### src/rtl/branch_cmp_pipe.sv
// branch_cmp_pipe: two-stage branch-condition compare pipeline (valid/ready), optional saturating stats under BRANCH_CMP_STAT_EN
module branch_cmp_pipe #(
  parameter int WIDTH  = 32,
  parameter int STAT_W = 16
) (
  input  logic              clk,
  input  logic              reset,
  input  logic              in_valid,
  output logic              in_ready,
  input  logic [WIDTH-1:0]  cmpA,
  input  logic [WIDTH-1:0]  cmpB,
  input  logic [2:0]        cmpOp,
  input  logic              flush,
  output logic              out_valid,
  input  logic              out_ready,
  output logic              cmpOut,
  output logic [STAT_W-1:0] stat_total,
  output logic [STAT_W-1:0] stat_taken
);
  logic             s1Valid, s2Valid, s2Out, s1Adv, accept, cmpRes, aNeg, aZero;
  logic [WIDTH-1:0] s1A, s1B;
  logic [2:0]       s1Op;
  assign s1Adv     = s1Valid && (!s2Valid || out_ready) && !flush;
  assign in_ready  = !flush && (!s1Valid || s1Adv);
  assign accept    = in_valid && in_ready;
  assign out_valid = s2Valid;
  assign cmpOut    = s2Valid && s2Out;
  assign aNeg      = s1A[WIDTH-1];
  assign aZero     = s1A == '0;
  always_comb begin
    cmpRes = s1Op == 3'd0 ? s1A == s1B :
             s1Op == 3'd1 ? s1A != s1B :
             s1Op == 3'd2 ? aNeg || aZero :
             s1Op == 3'd3 ? !aNeg && !aZero :
             s1Op == 3'd4 ? aNeg :
             s1Op == 3'd5 ? !aNeg :
             s1Op == 3'd6 ? $signed(s1A) < $signed(s1B) :
                            s1A < s1B;
  end
  always_ff @(posedge clk or negedge reset) begin
    if (!reset) begin
      s1Valid <= 1'b0;
      s2Valid <= 1'b0;
    end else begin
      s1Valid <= !flush && (accept || (s1Valid && !s1Adv));
      s2Valid <= !flush && (s1Adv || (s2Valid && !out_ready));
    end
  end
  always_ff @(posedge clk) begin
    if (accept) begin
      s1A  <= cmpA;
      s1B  <= cmpB;
      s1Op <= cmpOp;
    end
    if (s1Adv) s2Out <= cmpRes;
  end
`ifdef BRANCH_CMP_STAT_EN
  logic              consume;
  logic [STAT_W-1:0] total, taken;
  assign consume = s2Valid && out_ready && !flush;
  always_ff @(posedge clk or negedge reset) begin
    if (!reset) begin
      total <= '0;
      taken <= '0;
    end else begin
      if (consume && !(&total)) total <= total + STAT_W'(1);
      if (consume && s2Out && !(&taken)) taken <= taken + STAT_W'(1);
    end
  end
  assign stat_total = total;
  assign stat_taken = taken;
`else
  assign stat_total = '0;
  assign stat_taken = '0;
`endif
endmodule

### config.mk
export PLATFORM = ihp-sg13g2
export DESIGN_NAME = branch_cmp_pipe
export DESIGN_NICKNAME = d
export VERILOG_FILES = /design/src/rtl/branch_cmp_pipe.sv
export SDC_FILE = /design/constraint.sdc
export NUM_CORES = 1
export LEC_CHECK = 0
export ABC_AREA = 0
export BUFFER_PORTS_ARGS = -buffer_cell sg13g2_buf_2
export CORE_MARGIN = 20
export CORE_UTILIZATION = 50
export DETAILED_ROUTE_END_ITERATION = 10
export MAX_ROUTING_LAYER = Metal4
export PLACE_DENSITY = 0.83
export SYNTH_ARGS = -nofsm -noshare
export SYNTH_HDL_FRONTEND = slang
export SYNTH_SLANG_ARGS = --single-unit
### constraint.sdc
create_clock -name clk -period 2.15 [get_ports clk]
set_input_delay 0.43 -clock clk [delete_from_list [all_inputs] [get_ports clk]]
set_output_delay 0.43 -clock clk [all_outputs]
set_load 0.03 [all_outputs]
== After elaboration in Yosys (flattened, before gate mapping) ==
Cells that the tools add are included.
W data, S select, Z words.
Operators by class
  reduce and logical (&&, ||, !) cells: 24
  muxes and demuxes: 7
  $lt $le $gt $ge: 2
  eq/ne operators: 8
Operator list (number)
  $lt A32 B32 Y1: 2
  $eq A32 B32 Y1: 1
  $logic_not A32 Y1: 1
  $ne A32 B32 Y1: 1
  $logic_and A1 B1 Y1: 10
  $eq A3 B3 Y1 const B: 3
  $logic_not A1 Y1: 7
  $mux W1: 7
  $eq A3 B2 Y1 const B: 2
  $logic_or A1 B1 Y1: 5
  $eq A3 B1 Y1 const B: 1
  $logic_not A3 Y1: 1
Storage, ports and cells
  output and inout port bits: 35
  register bits after elaboration: 70

== Depth between registers and ports, before layout ==
Gate-level depths: netlist of run 1.
  depth after elaboration: 9
  mapped depth: 10

== Worst setup path before layout of run 1 ==
Ideal clock, no wire load.
  path kind: input-to-reg
  start: input out_ready
  end: register s1A[5]
  data required time: 2.028 ns
  path buffers: 4
  path slack: 0.374 ns
  setup time: 0.122 ns
  arrival time: 1.654 ns
  stages: 9
  cells stage by stage: nand2b_1 nand3b_1 buf_1 a21oi_1 nand2_1 buf_1 buf_1 buf_1 mux2_1
Between the ends
  word-level cells in the longest chain between the ends: 6
Ends and longest elaborated chain
  from (decl): line 15  | input logic out_ready,
  $logic_or A1 B1 Y1: line 23  | assign s1Adv = s1Valid && (!s2Valid || out_ready) && !flush;
  $logic_and A1 B1 Y1 (2 in series): line 23
  $logic_or A1 B1 Y1: line 24  | assign in_ready = !flush && (!s1Valid || s1Adv);
  $logic_and A1 B1 Y1: line 24
  net in_ready: line 9  | output logic in_ready,
  $logic_and A1 B1 Y1: line 25  | assign accept = in_valid && in_ready;
  to (signal assigned): line 51  | s1A <= cmpA;
  to (decl): line 21  | logic [WIDTH-1:0] s1A, s1B;
The timed path passes the listed nets, and every way through them passes these cells.
A chain may end at the register's enable or synchronous reset.

== Worst setup path in the final report of run 1 ==
  start: register s1A[18]
  end: register s2Out
Between the ends
  word-level cells in the longest chain between the ends: 8
  elaborated cells on any way between the ends: 15
  classes of those cells: 2 x order compare; 2 x eq/ne; 7 x mux; 4 x reduce/logical
Ends and longest elaborated chain
  $lt A32 B32 Y1 (on tied branches): line 38, 37
  $mux W1: line 37  | s1Op == 3'd6 ? $signed(s1A) < $signed(s1B) :
  $mux W1: line 36  | s1Op == 3'd5 ? !aNeg :
  $mux W1: line 35  | s1Op == 3'd4 ? aNeg :
  $mux W1: line 34  | s1Op == 3'd3 ? !aNeg && !aZero :
  $mux W1: line 33  | s1Op == 3'd2 ? aNeg || aZero :
  $mux W1: line 32  | s1Op == 3'd1 ? s1A != s1B :
  $mux W1 *: line 31  | cmpRes = s1Op == 3'd0 ? s1A == s1B :
  to (signal assigned): line 55  | if (s1Adv) s2Out <= cmpRes;
  to (decl): line 20  | logic s1Valid, s2Valid, s2Out, s1Adv, accept, cmpRes, aNeg, aZero;
Mark *: on every way between the ends. The rest lies on a longest branch, timed or not.

==> reports/qor.yml, run 1 <==
layout:
  nFillCells: 729
  syn_to_final_growth_pct: 21.2
  num_antenna_cells: 0
  multi_input_area_mm2: 0.00357
  seq_area_mm2: 0.00343
  drive_above_1_share: 0.178
  final_nets: 670
  fin_cells: 606
logic_synthesis:
  synth_seq_cells: 70
  ys_seq_area_frac: 0.458
  netlist_top_cells_area: "dfrbpq_1 (46%), mux2_1 (16%), nor2b_1 (4.6%)"
  yosys_warnings: 1
  synth_cells: 437
  yosys.cell_count.top_type: "dfrbpq_1"
  synth_cell_types: 36
  ys.flop_type: "dfrbpq_1"
  synth_area_per_cell_um2: 17.1
  synth_area_mm2: 0.00749
  yosys.area.top_type: "dfrbpq_1"
  netlist.area_leader.share: 0.458
  synth_commonest_cells: "dfrbpq_1 (70), mux2_1 (67), buf_1 (42)"
timing:
  hold_viol_final: 0
  whs_ns: 0.225
  period_minus_slack_ns: 1.75
  post-route-period-util: 0.815
  finalMaxSlewViolations: 0
  worstMarginPinSlew_ns: 0.263
  fmax_mhz: 570
  drv_fanout: 1
  maxSlewHeadroom: 0.895
  rsz0062_at_grt: "false"
  worst_slack_ns: 0.397
  finalSetupViolCount: 0
  tns_ns: 0
  fin_worst_skew_ns: 0.00410
worst_hold_path:
  hold_path.class: "primary input to flop"
floorplan:
  die_height_um: 162
  num_io_pins: 107
  core_area_mm2: 0.0143
  tap_cells: 0
  dieArea_mm2: 0.0264
  fp-row-count: 31
  start_util: 0.525
  die_x_um: 162
critical_path:
  crit_fanout: 7
  cp_data_arrival_time_ns: 1.96
  critPathLaunchType: "flop"
  worstPathRequired_ns: 2.36
  path_class: "flop to flop"
  slowest_stage: "dfrbpq_1"
  worstPathCellList: "xnor2_1 -> nand3_1 -> nor4_2 -> nand4_1 -> or3_2 -> nor3_2 -> a221oi_1 -> a221oi_1 -> a221oi_1"
  cpMostUsedCell: "a221oi_1"
  max_stage_delay_ns: 0.25
  end_kind: "flop"
cts:
  cts_root_buf: "buf_4"
  ctsResizeCount: 0
  cts_buffers: 17
  clockBufferDepth: 2
  clkLatencyLatePin_ns: 0.33
  clock_sinks: 70
  htreeDepth: 4
  clk_pin_slew_ns: 0.03
  post-cts-setup-buffers: 0
  ctsHoldBuffers: 0
  cts_tree: "built"
global_routing:
  grt_pass1_wl_um: 22500
  grt_max_degree: 17
  grt_overflow_total: 0
  antenna_found_initial: 0
  grt_use_total: 0.105
  grt_pass1_vias: 3499
drt:
  vias: 3318
  drt_first_pass_iters: 4
  drtAntennaViolNets: 0
  viasPerCell: 5.48
  drc_errors: 0
  first_iter_violations: 193
  wl_per_cell_um: 23.8
  finalWirelength_um: 14400
power:
  ir_worst_vdd_mv: 5.24
  leakagePower_nw: 378
  power.density_mw_per_mm2: 439
  total_power_mw: 3.98
flow_run:
  drv_cap: 0
place:
  place_ws_ns: 0.400
  placed_cells: 579
  routabilityCongestion: 0.680
  io_buffers: 74
  dp_hpwl_um: 12000
run_status:
  outcome: "finished with violations"
  violations: "max-fanout violations"
registers in the layout, indices dropped and copies added, names as in the netlist:
signal     count
out_valid      1
s1A           32
s1B           32
s1Op           3
s1Valid        1
s2Out          1
critical path: cells and delay by family, from the launching register on:
kind,cells,cell delay (ns)
DFF,1,0.25
xor gates and xnor gates,1,0.12
and+or+nand+nor,5,0.91
AOI/OAI and AO/OA,3,0.34
cell families after synthesis:
| family | count (synthesis) | synth area share |
|---|---|---|
| AO/OA/AOI/OAI | 52 | 0.0734 |
| XOR/XNOR | 14 | 0.0271 |
| buffers and inverters | 67 | 0.0642 |
| flip-flops | 70 | 0.458 |
| multiplexers | 68 | 0.165 |
| other | 2 | 0.00194 |
| AND/OR/NAND/NOR | 164 | 0.211 |
cells in the final DEF, fill, tap and decap left out:
cell type / synthesis / final
xnor2_1: 10 / 10
nand2b_1: 25 / 25
or2_1: 4 / 4
nor2_1: 18 / 18
buf_4: 0 / 2
a21oi_1: 19 / 19
nand2b_2: 2 / 2
dfrbpq_1: 70 / 70
nand3b_1: 3 / 3
nand4_1: 8 / 8
and4_2: 2 / 2
nor4_2: 2 / 2
or3_2: 3 / 3
inv_1: 22 / 32
a221oi_1: 12 / 12
xor2_1: 4 / 4
mux2_1: 67 / 67
nand3_1: 3 / 3
a22oi_1: 3 / 3
nor3_2: 1 / 1
nor3_1: 12 / 12
buf_1: 42 / 12
a21o_1: 2 / 2
nand2_1: 18 / 18
buf_2: 1 / 76
mux2_2: 1 / 1
and3_1: 2 / 2
or2_2: 1 / 1
nor4_1: 15 / 15
or4_2: 2 / 2
tiehi: 1 / 68
or3_1: 2 / 2
tielo: 1 / 32
and2_1: 3 / 3
o21ai_1: 16 / 16
buf_8: 2 / 16
nor2b_1: 38 / 38
power by group:
group | internal [mW] | switching (mW) | total (mW)
Sequential | 2.06 | 0.203 | 2.26
Combinational | 0.423 | 0.368 | 0.792
Clock | 0.574 | 0.357 | 0.931
Total | 3.06 | 0.928 | 3.98
routing by layer:
| layer | track usage | wire length [um] | vias up |
|---|---|---|---|
| Metal5 | - | 0 | - |
| Metal3 | 0.113 | 6050 | 106 |
| Metal1 | - | - | 1782 |
| Metal2 | 0.196 | 7660 | 1430 |
| Metal4 | 0.00313 | 742 | 0 |
path summary, 6_finish.rpt:
kind	from	end	slack, ns	depth (start not counted)
setup / recovery	s1A[18]$_DFFE_PP_	s2Out$_DFFE_PP_	0.40	9
hold / removal	flush	out_valid$_DFF_PN0_	0.22	2
min in group asynchronous	reset	s1Valid$_DFF_PN0_	0.27	1
setup reg to reg	s1A[18]$_DFFE_PP_	s2Out$_DFFE_PP_	0.40	9
hold reg to reg	s1Valid$_DFF_PN0_	out_valid$_DFF_PN0_	0.31	2
max in group asynchronous	reset	out_valid$_DFF_PN0_	1.86	1
layout make-up:
cell class | count | share of cell area
Multi-Input combinational cell | 298 | 0.393
Sequential cell | 70 | 0.378
Timing Repair Buffer | 89 | 0.0871
Tie cell | 100 | 0.0799
Clock buffer | 17 | 0.0432
Inverter | 22 | 0.0132
Clock inverter | 10 | 0.00599
stage by stage:
| step | cell area, um^2 | utilization |
|---|---|---|
| after CTS | 9080 | 0.636 |
| after global routing | 9080 | 0.636 |
| final | 9080 | 0.636 |
| after floorplan | 8200 | - |
| after global placement | 8630 | 0.604 |
| after detailed placement | 8630 | 0.604 |
No activity file was read; power rests on OpenSTA's default activity.
==> run 2: changes to the inputs <==
==> constraint.sdc (replaced) <==
create_clock -name clk -period 1.8 [get_ports clk]
set_input_delay 0.36 -clock clk [delete_from_list [all_inputs] [get_ports clk]]
set_output_delay 0.36 -clock clk [all_outputs]
set_load 0.03 [all_outputs]
==> run 2 against run 1 <==
The run still ends with max-fanout violations unresolved. Global-route usage rose by 0.068 points. Largest power group unchanged. Highest routed layer unchanged. Clock skew rose by 0.0063 ns. Hold slack got worse by 0.066 ns.
==> reports/qor.yml, run 2 (synthesis gave the netlist of run 1 again) <==
floorplan:
  core_area_mm2: 0.0143
  dieArea_mm2: 0.0264
  start_util: 0.525
  tap_cells: 0
  die_x_um: 162
  num_io_pins: 107
  fp-row-count: 31
  die_height_um: 162
cts:
  clock_sinks: 70
  clockBufferDepth: 2
  cts_buffers: 17
  htreeDepth: 4
  clkLatencyLatePin_ns: 0.34
  cts_root_buf: "buf_4"
  clk_pin_slew_ns: 0.03
  cts_tree: "built"
critical_path:
  r2r_cells: 10
  worstPathRequired_ns: 2.00
  path_class: "flop to flop"
  cp_data_arrival_time_ns: 1.98
  crit_fanout: 5
  worstPathCellList: "xnor2_1 -> nand4_1 -> nor3_2 -> nand4_1 -> buf_2 -> or3_2 -> a21oi_1 -> nor4_1 -> a221oi_1 -> a221oi_1"
  path_delay_family: "simple AND/OR/NAND/NOR gates"
  max_stage_delay_ns: 0.26
  slowest_stage: "nand4_1"
  critPathLaunchType: "flop"
  crit_buf_inv: 1
  end_kind: "flop"
  crit_cells: 10
  ff2ff_setup_slack_ns: 0.02
drt:
  vias: 3372
  drc_errors: 0
  drtAntennaViolNets: 0
  viasPerCell: 5.46
  wl_per_cell_um: 24.0
  first_iter_violations: 184
  finalWirelength_um: 14900
  drt_first_pass_iters: 4
global_routing:
  grt_use_total: 0.106
  antenna_found_initial: 0
  grt_pass1_wl_um: 22500
  grt_max_degree: 17
  grt_pass1_vias: 3466
  grt_overflow_total: 0
timing:
  finalSetupViolCount: 0
  drv_fanout: 1
  period_minus_slack_ns: 1.78
  maxSlewHeadroom: 0.896
  hold_viol_final: 0
  post-route-period-util: 0.989
  fin_worst_skew_ns: 0.0104
  finalMaxSlewViolations: 0
  fmax_mhz: 562
  rsz0062_at_grt: "true"
  worstMarginPinSlew_ns: 0.261
power:
  leakagePower_nw: 372
  power.density_mw_per_mm2: 523
  p_comb_frac: 0.205
  internal_power_mw: 3.68
  clockPowerShare: 0.232
  p_sw_mw: 1.13
  switching_share: 0.235
  ir_worst_vdd_mv: 10.0
  power_frac_seq: 0.563
layout:
  post-route-util: 0.645
  layout_common_cells: "buf_2 (78), tiehi (68), mux2_1 (67), dfrbpq_1 (56), nor2b_1 (37)"
  syn_to_final_growth_pct: 22.9
  final_common_cell: "buf_2"
  num_antenna_cells: 0
  drive_above_1_share: 0.204
  final_design_area_no_fill_mm2: 0.00921
  fin_cells: 618
  final_nets: 682
  top_regs: "s1A: 32 flops, s1B: 32 flops, s1Op: 3 flops"
place:
  routabilityCongestion: 0.679
  placed_cells: 582
  io_buffers: 74
  dp_hpwl_um: 12000
  placed_area_mm2: 0.00866
worst_hold_path:
  hold_path.class: "primary input to flop"
  holdPathStages: 2
run_status:
  violations: "max-fanout violations"
  outcome: "finished with violations"
flow_run:
  drv_cap: 0
-- run 2: cell types whose count changed in the layout (fill, tap and decap cells not counted), sizes merged --
cell  change
buf      +12
-- run 2: path summary, 6_finish.rpt --
check / start / to
min in group asynchronous: reset / out_valid$_DFF_PN0_
setup / recovery: s1A[14]$_DFFE_PP_ / s2Out$_DFFE_PP_
max in group asynchronous: reset / s1Valid$_DFF_PN0_
setup reg to reg: s1A[14]$_DFFE_PP_ / s2Out$_DFFE_PP_
hold reg to reg: s1Valid$_DFF_PN0_ / out_valid$_DFF_PN0_
hold / removal: flush / out_valid$_DFF_PN0_
-- run 2: cell type report --
class	instances	area, um^2
tie cells	100	726
inverters	22	120
clock inverters	10	54.4
clock buffers	17	392
multi-input cells	298	3580
fillers	718	5080
repair buffers	101	882
flip-flops and latches	70	3450
-- run 2: repair_timing --
action,CTS,global route
pin swaps,1,11
setup buffers,1,8
gates resized for setup,0,17
gates cloned,0,0
endpoints found under the setup margin,1,1
hold buffers,0,0
-- run 2: routing by layer --
layer | GRT usage | up-vias | wire (um)
Metal2 | 0.198 | 1483 | 7980
Metal4 | 0.000869 | 0 | 608
Metal1 | - | 1804 | -
Metal3 | 0.115 | 85 | 6260
Metal5 | - | - | 0
-- run 2: stage by stage --
| step | total power [mW] | setup TNS [ns] | hold WS, ns | setup WS, ns |
|---|---|---|---|---|
| 6_report | 4.81 | 0 | 0.159 | 0.0194 |
| 5_1_grt | 5.03 | -0.0515 | 0.115 | -0.0515 |
| 4_1_cts | 4.79 | 0 | 0.146 | 0.0394 |
| 3_5_place_dp | 3.66 | 0 | 0.312 | 0.0352 |
| 3_3_place_gp | 3.61 | 0 | 0.297 | 0.133 |
| 2_1_floorplan | 3.42 | 0 | 0.278 | 0.0936 |
-- run 2: worst reg2reg max path, stage by stage (launching register included) --
cell and delay, ns:
dfrbpq_1 0.23, xnor2_1 0.14, nand4_1 0.26, nor3_2 0.14
nand4_1 0.17, buf_2 0.13, or3_2 0.18, a21oi_1 0.09
nor4_1 0.07, a221oi_1 0.15, a221oi_1 0.10
-- run 2: power by group through the flow --
stage | clock, mW | sequential [mW] | combinational, mW
5_1_grt | 1.20 | 2.75 | 1.08
2_1_floorplan | 0 | 2.62 | 0.796
3_5_place_dp | 0 | 2.72 | 0.938
4_1_cts | 1.14 | 2.70 | 0.949
6_report | 1.12 | 2.71 | 0.987
3_3_place_gp | 0 | 2.70 | 0.910
==> run 3: changes to the inputs <==
--- a/config.mk
+++ b/config.mk
@@ -9,9 +9,10 @@
 export BUFFER_PORTS_ARGS = -buffer_cell sg13g2_buf_2
 export CORE_MARGIN = 20
 export CORE_UTILIZATION = 50
+export CTS_BUF_LIST = sg13g2_buf_8
 export DETAILED_ROUTE_END_ITERATION = 10
 export MAX_ROUTING_LAYER = Metal4
-export PLACE_DENSITY = 0.83
+export PLACE_DENSITY = 0.86
 export SYNTH_ARGS = -nofsm -noshare
 export SYNTH_HDL_FRONTEND = slang
 export SYNTH_SLANG_ARGS = --single-unit
==> constraint.sdc (replaced) <==
create_clock -name clk -period 1.5 [get_ports clk]
set_input_delay 0.075 -clock clk [delete_from_list [all_inputs] [get_ports clk]]
set_output_delay 0.075 -clock clk [all_outputs]
set_load 0.03 [all_outputs]
==> run 3 against run 2 <==
The flow finishes with violations (max-fanout violations, negative setup slack). Critical path depth is 1 higher. Final area grew 6.8%. Sequential power is 17% higher. Fmax rose by 1.4%. Critical endpoint unchanged.
==> reports/qor.yml, run 3 (synthesis gave the netlist of run 1 again) <==
global_routing:
  grt_use_total: 0.122
  grt_pass1_wl_um: 26100
  grt_overflow_total: 0
  antenna_found_initial: 0
  grt_max_degree: 17
  grt_pass1_vias: 3955
floorplan:
  num_io_pins: 107
  tap_cells: 0
  die_height_um: 162
  die_x_um: 162
  fp-row-count: 31
  dieArea_mm2: 0.0264
  core_area_mm2: 0.0143
  start_util: 0.525
place:
  routabilityCongestion: 0.665
  placed_cells: 658
  io_buffers: 74
  dp_hpwl_um: 13700
timing:
  worstMarginPinSlew_ns: 0.234
  finalMaxSlewViolations: 0
  drv_fanout: 1
  hold_viol_final: 0
  fmax_mhz: 570
  post-route-period-util: 1.17
  fin_worst_skew_ns: 0.00845
  finalSetupViolCount: 1
  rsz0062_at_grt: "true"
  maxSlewHeadroom: 0.907
  worst_slack_ns: -0.255
  period_minus_slack_ns: 1.76
critical_path:
  ff2ff_setup_slack_ns: -0.26
  end_kind: "flop"
  worstPathCellList: "xnor2_1 -> nand4_1 -> buf_2 -> nor4_2 -> nand4_1 -> buf_2 -> nor4_2 -> nand2b_2 -> mux2_1 -> a221oi_1 -> a221oi_1"
  max_stage_delay_ns: 0.19
  cp_data_arrival_time_ns: 1.83
  path_class: "flop to flop"
  critPathLaunchType: "flop"
  r2r_end: "s2Out$_DFFE_PP_"
  worstPathRequired_ns: 1.58
  r2r_start: "s1B[22]$_DFFE_PP_"
  crit_fanout: 2
  r2r_cells: 11
  slowest_stage: "dfrbpq_2"
drt:
  wl_metal2_um: 8850
  metal3_length_um: 6610
  finalWirelength_um: 16600
  wl_per_cell_um: 23.7
  drtAntennaViolNets: 0
  first_iter_violations: 226
  metal4_length_um: 1110
  drt_first_pass_iters: 5
  vias: 3797
  drc_errors: 0
  viasPerCell: 5.42
layout:
  layout_common_cells: "buf_1 (94), buf_2 (85), tiehi (68), mux2_1 (67), dfrbpq_1 (61)"
  drive_above_1_share: 0.185
  num_antenna_cells: 0
  syn_to_final_growth_pct: 31.3
  fin_cells: 701
  final_common_cell: "buf_1"
  final_nets: 762
  top_regs: "s1A: 32 flops, s1B: 32 flops, s1Op: 3 flops"
run_status:
  outcome: "finished with violations"
  violations: "max-fanout violations, negative setup slack"
cts:
  clockBufferDepth: 2
  cts_tree: "built"
  cts_buffers: 17
  htreeDepth: 4
  clkLatencyLatePin_ns: 0.23
  cts_root_buf: "buf_8"
  clk_pin_slew_ns: 0.03
  clock_sinks: 70
power:
  leakagePower_nw: 344
  total_power_mw: 6.04
  power.density_mw_per_mm2: 614
  ir_worst_vdd_mv: 8.08
flow_run:
  drv_cap: 0
worst_hold_path:
  hold_path.class: "primary input to asynchronous set/reset pin"
-- run 3: cell count changes in the layout (fill, tap and decap cells not counted), sizes merged --
cell / delta
buf: +79
dlygate4sd3: +1
inv: +3
-- run 3: layout make-up --
type                    count  area [um^2]
fillers                   663         4450
clock inverters            13         70.8
clock buffers              17          401
tie cells                 100          726
inverters                  22          120
repair buffers            181         1480
multi-input cells         298         3590
flip-flops and latches     70         3450
-- run 3: timing repair --
item                                    4_1_cts  5_1_grt
resized for setup                             1        0
endpoints found under the setup margin        1        1
pin swaps                                     9        5
hold endpoints to repair                      2        0
setup buffers                                11        1
hold buffers                                  1        0
cloned                                        0        0
-- run 3: how the worst max path moves through the flow --
stage | from | slack (ns) | endpoint
2_1_floorplan | s1A[10]$_DFFE_PP_ | -0.03 | s2Out$_DFFE_PP_
3_3_place_gp | s1A[21]$_DFFE_PP_ | -0.09 | s2Out$_DFFE_PP_
3_5_place_dp | s1B[21]$_DFFE_PP_ | -0.21 | s2Out$_DFFE_PP_
4_1_cts | s1B[21]$_DFFE_PP_ | -0.19 | s2Out$_DFFE_PP_
5_1_grt | s1B[22]$_DFFE_PP_ | -0.33 | s2Out$_DFFE_PP_
6_report | s1B[22]$_DFFE_PP_ | -0.26 | s2Out$_DFFE_PP_
-- run 3: power by group --
part | total, mW | switching, mW | internal (mW)
logic | 1.49 | 0.732 | 0.754
registers | 3.16 | 0.200 | 2.96
clock network | 1.39 | 0.537 | 0.849
-- run 3: routing by layer --
metal / track usage / vias up / share of wire
Metal5: - / - / 0
Metal2: 0.232 / 1653 / 0.53
Metal3: 0.123 / 172 / 0.40
Metal1: - / 1972 / -
Metal4: 0.00887 / 0 / 0.067
-- run 3: metrics by stage --
stage	worst slack (ns)	area [um^2]	setup TNS (ns)	utilization	hold slack [ns]
after floorplan	-0.0271	8250	-0.0271	-	0.128
after CTS	-0.192	9830	-0.192	0.688	0.0159
after detailed placement	-0.207	9260	-0.207	0.648	0.229
after global routing	-0.327	9840	-0.327	0.688	0.0105
after global placement	-0.0906	9260	-0.0906	0.648	0.215
final	-0.255	9840	-0.255	0.688	0.0291
-- run 3: critical path: cells and delay by family (launching register included) --
kind,cells,cell delay [ns]
simple gates,5,0.72
buf+inv,2,0.23
compound gates,2,0.22
flops,1,0.19
xor+xnor,1,0.14
mux,1,0.10
